### config.mk
export PLATFORM = asap7
export DESIGN_NAME = interrupt_controller
export DESIGN_NICKNAME = d
export VERILOG_FILES = /design/src/rtl/interrupt_controller.sv
export SDC_FILE = /design/constraint.sdc
export NUM_CORES = 1
export LEC_CHECK = 0
export ABC_AREA = 0
export BUFFER_PORTS_ARGS = -buffer_cell BUFx2_ASAP7_75t_R
export CORE_ASPECT_RATIO = 0.7
export CORE_UTILIZATION = 40
export CORNER = TC
export CTS_CLUSTER_DIAMETER = 30
export DETAILED_ROUTE_END_ITERATION = 10
export GPL_TIMING_DRIVEN = 0
export PLACE_DENSITY = 0.71
export SLEW_MARGIN = 25
export SYNTH_ARGS = -nofsm -noshare
export SYNTH_HDL_FRONTEND = slang
export SYNTH_SLANG_ARGS = --single-unit
### constraint.sdc
# times in ps, capacitances in fF
create_clock -name clk -period 492 [get_ports clk]
set_clock_uncertainty 20 [all_clocks]
set_input_delay 49.2 -clock clk [delete_from_list [all_inputs] [get_ports clk]]
set_output_delay 49.2 -clock clk [all_outputs]
set_load 0.5 [all_outputs]
### src/rtl/interrupt_controller.sv
// Interrupt front-end for the single-cycle MIPS core: synchronises three lines,
// latches rising edges, applies mask and fixed priority, and tracks one handler via IDLE/SERVICE.
module interrupt_controller #(
    parameter logic [31:0] ENTRY1 = 32'h0000_0000,
    parameter logic [31:0] ENTRY2 = 32'h0000_0000,
    parameter logic [31:0] ENTRY3 = 32'h0000_0000
) (
    input  logic        clk,
    input  logic        rst,
    input  logic [2:0]  irq_in,
    input  logic        mask_we,
    input  logic [2:0]  mask_din,
    input  logic [31:0] pc_next,
    input  logic        irq_ack,
    input  logic        eret,
    output logic        irq_req,
    output logic [31:0] irq_vector,
    output logic [31:0] epc,
    output logic [2:0]  cause,
    output logic        in_service,
    output logic [2:0]  pending,
    output logic [2:0]  mask
);
    // Handshake: irq_req is offered only in IDLE; the core takes it by raising
    // irq_ack in the same cycle (accept = irq_ack & irq_req). SERVICE ends on eret.
    localparam logic [0:0] IDLE    = 1'b0;
    localparam logic [0:0] SERVICE = 1'b1;

    logic [0:0] state;
    logic [2:0] sync1;
    logic [2:0] sync2;
    logic [2:0] hist;
    logic [2:0] edges;
    logic [2:0] eligible;
    logic [2:0] winner;
    logic [2:0] clr;
    logic       accept;

    assign edges      = sync2 & ~hist;
    assign eligible   = pending & ~mask;
    assign in_service = (state == SERVICE);
    assign irq_req    = (state == IDLE) && (|eligible);
    assign accept     = irq_ack & irq_req;
    assign clr        = accept ? winner : 3'b000;

    always_comb begin
        winner     = 3'b000;
        irq_vector = ENTRY3;
        if (eligible[2]) begin
            winner     = 3'b100;
            irq_vector = ENTRY1;
        end else if (eligible[1]) begin
            winner     = 3'b010;
            irq_vector = ENTRY2;
        end else if (eligible[0]) begin
            winner     = 3'b001;
            irq_vector = ENTRY3;
        end
    end

    always_ff @(posedge clk or posedge rst) begin
        if (rst) begin
            sync1 <= 3'b000;
            sync2 <= 3'b000;
            hist  <= 3'b000;
        end else begin
            sync1 <= irq_in;
            sync2 <= sync1;
            hist  <= sync2;
        end
    end

    // A fresh edge in the accept cycle wins over the clear so it is not lost.
    always_ff @(posedge clk or posedge rst) begin
        if (rst) begin
            pending <= 3'b000;
        end else begin
            pending <= (pending & ~clr) | edges;
        end
    end

    always_ff @(posedge clk or posedge rst) begin
        if (rst) begin
            mask <= 3'b000;
        end else if (mask_we) begin
            mask <= mask_din;
        end
    end

    always_ff @(posedge clk or posedge rst) begin
        if (rst) begin
            state <= IDLE;
            epc   <= 32'h0;
            cause <= 3'b000;
        end else begin
            case (state)
                IDLE: begin
                    if (accept) begin
                        epc   <= pc_next;
                        cause <= winner;
                        state <= SERVICE;
                    end
                end
                SERVICE: begin
                    if (eret) begin
                        cause <= 3'b000;
                        state <= IDLE;
                    end
                end
                default: state <= IDLE;
            endcase
        end
    end
endmodule

==> run metrics, run 1 <==
register bit total from synthesis=51; DR WL M4=78 microns; outcome=finished, final reports clean; vias per inst=5.49; Final Slew Violations=0; Comb power frac=40.0%; GRT Total Usage=6.98%; Hold Worst Slack=4.23 ps; area occupied by multi-input gates=9.19 sq um; Worst setup EP type=primary output; Avg Synthesized Cell Area=0.142 sq um; Psw=123 uW; final core occ=58.5%; critical path type=flop to primary output; endpoints failing hold=0; CTS Root Cell=BUFx4; CTS tree=done; Sequential cell area=19.3 sq um; fmax=2870 MHz; Power Density=8540 nW/um^2; Crit-path slowest cell=DFFASRHQNx1; Post-synth top cells=51 x DFFASRHQNx1, 51 x INVx1, 36 x BUFx2, 36 x OA21x2, 33 x OR3x1; Layout area overhead=41.6%; chip width=13.1 microns; DR vias=2712; Die H=9.78 microns; top post-synthesis cells by area=DFFASRHQNx1 56%, OA21x2 11%, OR3x1 8.4%; CP arrival=280 ps; Final nets=481; Post-Synthesis Cells=243; Period minus WS final=349 ps; maximum VDD drop=4.04 mV; non-filler cells, final=494; Design Power=418 uW; share of cells above drive strength 1=46.1%; H-tree depth=2; WP data required=423 ps; M3 WL=309 microns; RSZ-0062 raised after global routing=false; part of the power in registers=43.2%; PostCTS Resize Cnt=0; wl on M2=288 microns; 1st-pass router iterations=4; Initial DRC Count=38; Port Buffers=85; Hold Path Class=primary input to flop; crit path cell chain=INVx4 > OA222x2 > BUFx6f > BUFx3 > NOR2x1 > BUFx2; DRT antenna net count=0; global-route wire length before repair=1180 microns; ANT cells=0; Syn Std Cell Area=34.6 sq um; DPL Wire Length=564 microns; die area=128 sq um; sw frac=29.4%; Startpoint Class=flop; Post-CTS Setup Inserts=0; vias in the first global route=2571; largest net degree at the start of global routing=25; clock sinks=51; Max clock buf depth=2; maxcap violations=0; Synth Warn #=1; endpoints failing setup=0; Inst Count DP=467; leading area contributor after synthesis=DFFASRHQNx1; GRT Residual Overflow=0; CTS hold repair buffers=18; CTS buffer count=5; WL/cell=1.47 microns; Synth cell types=28; Max FO, Critical Path=10; Main synth FF type=DFFASRHQNx1; P_leak=0.0351 uW; std cell rows=28; setup_tns=0 ps; starting density of the core=41.3%; Remaining DRCs=0; FILL cells=481; top-area cell type share of the netlist area=55.9%; IO Pins=118; Slew headroom=83.7%; Routability Congestion=0.529; Reg clk slew, reported paths=29 ps; crit-path max cell delay=81 ps; Seq/Total Area, Yosys=55.9%; Post-Route WL=726 microns; CORE AREA=83.7 sq um; Clock Power Share=16.8%; Clock Latency Late Sink=58 ps; Worst Max-Slew Pin Slew=52.1 ps; Synth async-reset ratio=100%; Int Power=295 uW; fin crit share=70.9%
-- flip-flops by register name, indices dropped and copies added, names as in the netlist --
signal	flops
sync2	3
epc	32
in_service	1
sync1	3
cause	3
hist	3
pending	3
mask	3
-- cell type report --
| class | instances | area share [%] |
|---|---|---|
| repair buffers | 107 | 16.9 |
| tie cells | 83 | 7.42 |
| clock buffers | 7 | 1.82 |
| multi-input cells | 93 | 18.8 |
| flip-flops and latches | 51 | 39.5 |
| well taps | 56 | 3.34 |
| inverters | 54 | 5.06 |
| plain buffers | 43 | 7.15 |
-- path summary, 6_finish.rpt --
kind | from | endpoint | slack, ps | cells after the start
min in group asynchronous | rst | epc[23] | 6 | 4
worst min-delay path | irq_in[2] | sync1[2] | 4 | 3
max in group asynchronous | rst | sync2[2] | 356 | 6
worst max register to register | mask[2] | epc[28] | 223 | 6
worst min register to register | sync2[2] | hist[2] | 25 | 1
worst max-delay path | mask[2] | irq_req | 143 | 6
-- cell families (layout without fill, tap and decap cells) --
logic type | count (synthesis) | in the layout | share of synthesized area [%]
simple gates | 45 | 45 | 11.9
buf+inv | 97 | 211 | 17.3
other cells | 2 | 83 | 0.253
flops | 51 | 51 | 55.9
compound gates | 48 | 48 | 14.7
-- through the flow --
stage / instance area [sq um] / setup slack [ps]
4_1_cts: 48.8 / 142
2_1_floorplan: 38.1 / 244
6_report: 48.9 / 143
3_3_place_gp: 45.9 / 212
5_1_grt: 48.9 / 134
3_5_place_dp: 46.6 / 210
-- power by group through the flow --
stage / Combinational [uW] / Clock (uW) / Sequential, uW
after floorplan: 105 / 0 / 183
after detailed placement: 165 / 0 / 185
after CTS: 168 / 71.1 / 181
final: 167 / 70.1 / 180
after global placement: 162 / 0 / 184
after global routing: 178 / 74.1 / 183
-- worst max-delay path: cells and delay by family, from the launching register on --
kind,cells,cell delay (ps)
flops,1,81
compound gates,1,37
simple gates,1,13
buf+inv,4,90
-- layer usage --
layer  global-route usage, %  vias up  share of wire [%]
M7                         0        -                  0
M6                         0        0                  0
M5                      2.91        0                6.9
M4                      3.55       66                 11
M3                      12.2      210                 43
M2                      16.0     1407                 40
M1                         -     1029                  -
-- layout by cell type, fill, tap and decap left out, drive strengths merged, types with 2 or more instances in the layout --
cell	Yosys	routed
TIELO	1	32
NOR2	2	2
DFFASRHQN	51	51
OAI21	3	3
OR4	2	2
AO21	4	4
INV	54	54
OR3	33	33
NAND2	4	4
BUF	43	157
TIEHI	1	51
OA21	36	36
No activity file was read; power rests on OpenSTA's default activity.
==> run 2, diff against run 1 <==
==> constraint.sdc (replaced) <==
# times in ps, capacitances in fF
create_clock -name clk -period 347 [get_ports clk]
set_clock_uncertainty 20 [all_clocks]
set_input_delay 34.7 -clock clk [delete_from_list [all_inputs] [get_ports clk]]
set_output_delay 34.7 -clock clk [all_outputs]
set_load 0.5 [all_outputs]
==> run 2 against run 1 <==
  * Critical path depth unchanged
  * Via count up 5.6%
  * Power up 44%
  * Clock power up 42%
  * Critical path type unchanged
  * Largest cell class unchanged
==> run metrics, run 2 (synthesis results as in run 1) <==
max reg flops=32 (unchanged); DPL Wire Length=564 microns (unchanged); Die H=9.78 microns (unchanged); Post-Route WL=769 microns (+5.9%); most frequent cells in the layout=180 x BUFx2, 51 x DFFASRHQNx1, 51 x TIEHIx1; Port Buffers=85 (unchanged); Worst setup EP type=primary output; PostCTS Resize Cnt=0 (unchanged); Remaining DRCs=0 (unchanged); vias in the first global route=2736 (+6.4%); Hold Path Class=primary input to flop; outcome=finished, final reports clean; R2R Setup Slk=77 ps (-147 ps); Layout area overhead=49.8%; Design Power=601 uW (+44%); Clock Latency Late Sink=58 ps (about the same); endpoints failing hold=0 (unchanged); CP arrival=280 ps (about the same); Initial DRC Count=40 (+5.3%); WP data required=292 ps (-131 ps); area post-placement=46.6 sq um (unchanged); chip width=13.1 microns (unchanged); die area=128 sq um (unchanged); Slew headroom=83.7% (about the same); Final Slew Violations=0 (unchanged); vias per inst=5.37 (-2.2%); 1st-pass router iterations=4 (unchanged); CTS Root Cell=BUFx4; critical path type=flop to primary output; Buf/Inv on CP=4 (unchanged); CTS tree=done; GRT Residual Overflow=0 (unchanged); DR vias=2863 (+5.6%); maximum VDD drop=5.11 mV (+27%); Period minus WS final=335 ps; Startpoint Class=flop; Reg2Reg Depth=6 (unchanged); maxcap violations=0 (unchanged); most common cell after layout, fill and taps aside=BUFx2; wl on M2=296 microns (+2.8%); CTS buffer count=5 (unchanged); ANT cells=0 (unchanged); DRT antenna net count=0 (unchanged); Max clock buf depth=2 (unchanged); reg-to-reg startpoint=mask[2]; endpoints failing setup=0 (unchanged); Routability Congestion=0.529 (unchanged); Biggest register=epc; H-tree depth=2 (unchanged); CTS hold repair buffers=58 (+40); RSZ-0062 raised after global routing=false; cell family with most CP delay=buffers and inverters; P_leak=0.0378 uW (+7.6%); IO Pins=118 (unchanged); fin crit share=96.5%; hold_sp=mask_we; crit path cell chain=INVx4 > OA222x2 > BUFx6f > BUFx3 > NOR2x1 > BUFx2; starting density of the core=41.3% (unchanged); Reg-to-Reg End=epc[28]; fmax=2980 MHz; global-route wire length before repair=1250 microns (+6.4%); Crit-path slowest cell=DFFASRHQNx1; Max FO, Critical Path=10 (unchanged); std cell rows=28 (unchanged); Reg clk slew, reported paths=29 ps (about the same); largest net degree at the start of global routing=25 (unchanged); Hold EP=mask[0]; M3 WL=342 microns (+11%); Final nets=520 (+8.1%); final core occ=61.9% (+3.4 points); setup_tns=0 ps (unchanged); WL/cell=1.44 microns (-1.8%); clock sinks=51 (unchanged); design area=51.8 sq um (+5.8%); crit-path max cell delay=81 ps (about the same); share of cells above drive strength 1=50.5% (+4.4 points); FILL cells=462 (-4.0%); DR WL M4=82 microns (+5.1%); CORE AREA=83.7 sq um (unchanged); Power Density=11600 nW/um^2 (+36%); GRT Total Usage=7.42% (+0.44 points); Worst Max-Slew Pin Slew=52.2 ps (+0.0876 ps); Post-CTS Setup Inserts=0 (unchanged); Hold Crit Depth=3 (unchanged)
run 2: area by class of cell:
class / instances / area (sq um) / share of cell area, %
multi-input cells: 93 / 9.19 / 17.7
tie cells: 83 / 3.63 / 7.01
flip-flops and latches: 51 / 19.3 / 37.3
repair buffers: 146 / 11.1 / 21.5
plain buffers: 43 / 3.50 / 6.76
inverters: 54 / 2.48 / 4.79
clock buffers: 7 / 0.889 / 1.72
well taps: 56 / 1.63 / 3.15
run 2: layer usage:
metal	share of wire, %	global-route usage, %	vias up
M1	-	-	1107
M3	44	13.6	211
M4	11	3.49	66
M7	0	0	-
M2	38	16.6	1479
M6	0	0	0
M5	6.1	2.88	0
run 2: power by group:
part	switching (uW)	leakage, uW	total, uW	internal (uW)
Combinational	106	0.0272	246	140
Clock	51.5	0.00114	99.5	48.0
Sequential	19.0	0.00946	256	237
run 2: stage by stage:
stage	instances	worst slack [ps]	hold WS (ps)
5_1_grt	533	3.53	0.622
3_3_place_gp	465	81.7	20.1
4_1_cts	532	11.9	0.197
2_1_floorplan	324	101	4.32
3_5_place_dp	467	79.2	20.2
6_report	533	12.0	1.51
run 2: worst max path at each step:
| stage | from | endpoint | cells past startpoint |
|---|---|---|---|
| 2_1_floorplan | mask[2] | epc[22] | 6 |
| 3_3_place_gp | mask[2] | irq_req | 6 |
| 3_5_place_dp | mask[2] | irq_req | 6 |
| 4_1_cts | mask[2] | irq_req | 6 |
| 5_1_grt | mask[2] | irq_req | 6 |
| 6_report | mask[2] | irq_req | 6 |
run 2: tightest hold or removal path, stage by stage:
cell and delay (ps):
BUFx2 15, BUFx2 23, OA21x2 25
==> run 3, diff against run 2 <==
--- a/config.mk
+++ b/config.mk
@@ -7,13 +7,15 @@
 export LEC_CHECK = 0
 export ABC_AREA = 0
 export BUFFER_PORTS_ARGS = -buffer_cell BUFx2_ASAP7_75t_R
+export CAP_MARGIN = 10
 export CORE_ASPECT_RATIO = 0.7
 export CORE_UTILIZATION = 40
 export CORNER = TC
 export CTS_CLUSTER_DIAMETER = 30
 export DETAILED_ROUTE_END_ITERATION = 10
+export GPL_ROUTABILITY_DRIVEN = 0
 export GPL_TIMING_DRIVEN = 0
-export PLACE_DENSITY = 0.71
+export PLACE_DENSITY = 0.69
 export SLEW_MARGIN = 25
 export SYNTH_ARGS = -nofsm -noshare
 export SYNTH_HDL_FRONTEND = slang
==> run 3 against run 2 <==
  * Critical path depth is the same
  * Largest cell class unchanged
  * Clock-buffer cell count is the same
  * Setup slack worse by 0.39 ps
  * Combinational power barely moved
  * Core utilization is 0.052 points lower
  * Clock power about the same
  * Via count shrank 1.9%
  * Fmax decreased by 0.12%
  * Flip-flop and latch count unchanged
  * Critical path type unchanged
==> run metrics, run 3 (synthesis results as in run 1) <==
outcome=finished, final reports clean; CP arrival=281 ps (about the same); Max FO, Critical Path=10 (unchanged); Design Power=605 uW (+0.65%); vias per inst=5.26 (-2.0%); Clock Latency Late Sink=58 ps (about the same); Power Density=11700 nW/um^2 (+0.73%); Hold Path Class=primary input to flop; clock sinks=51 (unchanged); Die H=9.78 microns (unchanged); Initial DRC Count=33 (-18%); Layout area overhead=49.7% (about the same); vias in the first global route=2794 (+2.1%); Inst Count DP=467 (unchanged); GRT Residual Overflow=0 (unchanged); Final nets=520 (unchanged); most frequent cells in the layout=180 x BUFx2, 51 x DFFASRHQNx1, 51 x TIEHIx1; maximum VDD drop=5.51 mV (+7.8%); largest net degree at the start of global routing=23 (-8.0%); CTS buffer count=5 (unchanged); WP data required=292 ps (about the same); WL/cell=1.45 microns (+0.20%); DRT antenna net count=0 (unchanged); Port Buffers=85 (unchanged); maxcap violations=0 (unchanged); Worst Max-Slew Pin Slew=52.9 ps (+0.693 ps); Max clock buf depth=2 (unchanged); Period minus WS final=335 ps (+0.390 ps); global-route wire length before repair=1270 microns (+0.88%); chip width=13.1 microns (unchanged); CTS tree=done; most common cell after layout, fill and taps aside=BUFx2; Startpoint Class=flop; max layer used=M5; crit-path max cell delay=81 ps (about the same); crit path cell chain=INVx4 > OA222x2 > BUFx6f > BUFx3 > NOR2x1 > BUFx2; Reg clk slew, reported paths=29 ps (about the same); die area=128 sq um (unchanged); Post-Route WL=772 microns (+0.39%); CORE AREA=83.7 sq um (unchanged); critical path type=flop to primary output; Crit-path slowest cell=DFFASRHQNx1; CTS Root Cell=BUFx4; M3 WL=350 microns (+2.3%); Hold Worst Slack=2.17 ps (+0.659 ps); Slew headroom=83.5% (-0.22 points); fin crit share=96.7% (+0.11 points); DR WL M4=79 microns (-3.7%); P_leak=0.0376 uW (-0.33%); Biggest register=epc; Buf/Inv on CP=4 (unchanged); GRT Total Usage=7.45% (+0.036 points); cell family with most CP delay=buffers and inverters; setup_tns=0 ps (unchanged); starting density of the core=41.3% (unchanged); Final Slew Violations=0 (unchanged); RSZ-0062 raised after global routing=false; IO Pins=118 (unchanged); Remaining DRCs=0 (unchanged); share of cells above drive strength 1=50.6% (+0.10 points); H-tree depth=2 (unchanged); std cell rows=28 (unchanged); fmax=2980 MHz (-0.12%); DR vias=2810 (-1.9%); endpoints failing setup=0 (unchanged); DPL Wire Length=579 microns (+2.7%); 1st-pass router iterations=3 (-1); ANT cells=0 (unchanged); non-filler cells, final=534 (+0.19%); wl on M2=295 microns (-0.34%); endpoints failing hold=0 (unchanged); final core occ=61.8% (about the same); Worst setup EP type=primary output; max reg flops=32 (unchanged)
==> run 3: cell types whose count changed in the layout (fill, tap and decap cells not counted), sizes merged <==
cell	before	now
INV	54	55
==> run 3: repair_timing <==
item                                   4_1_cts  5_1_grt
endpoints found under the hold margin       71        0
gates resized for setup                      0        0
hold buffers                                59        0
setup buffers                                0        0
==> run 3: area by class of cell <==
class | instances | area [sq um]
plain buffers | 43 | 3.50
fillers | 477 | 31.9
clock inverters | 1 | 0.0729
repair buffers | 146 | 11.0
clock buffers | 7 | 0.889
well taps | 56 | 1.63
multi-input cells | 93 | 9.19
flip-flops and latches | 51 | 19.3
tie cells | 83 | 3.63
inverters | 54 | 2.48
==> run 3: path summary, 6_finish.rpt <==
path                       startpoint        to  slack (ps)  cells past startpoint
max                           mask[2]   irq_req          12                      6
min                              eret  cause[0]           2                      4
max reg2reg                   mask[2]   epc[27]          79                      6
min reg2reg                  sync2[2]   hist[2]          25                      1
max in group asynchronous         rst  sync2[2]         250                      6
min in group asynchronous         rst   epc[30]           7                      5
==> run 3: report_power, final <==
group | internal [uW] | switching, uW | total, uW
combinational | 139 | 106 | 246
sequential | 237 | 19.7 | 256
clock | 49.1 | 53.8 | 103
total | 425 | 180 | 605
==> run 3: worst reg2reg max path, delay by kind of cell, from the launching register on <==
kind	cells	stage delay (ps)
and+or+nand+nor	1	22
AOI/OAI and AO/OA	2	58
DFF	1	81
buffers and inverters	3	70
==> run 3: metrics by stage <==
step | setup slack, ps | cell area, sq um
floorplan | 101 | 38.1
CTS | 11.5 | 51.7
finish | 11.6 | 51.7
detailed placement | 79.5 | 46.5
global route | 1.65 | 51.7
global placement | 80.4 | 45.9
==> run 3: routing by layer <==
layer	GRT usage [%]	vias up
M7	0	-
M4	3.46	66
M5	2.91	0
M6	0	0
M2	16.1	1449
M1	-	1108
M3	14.2	187
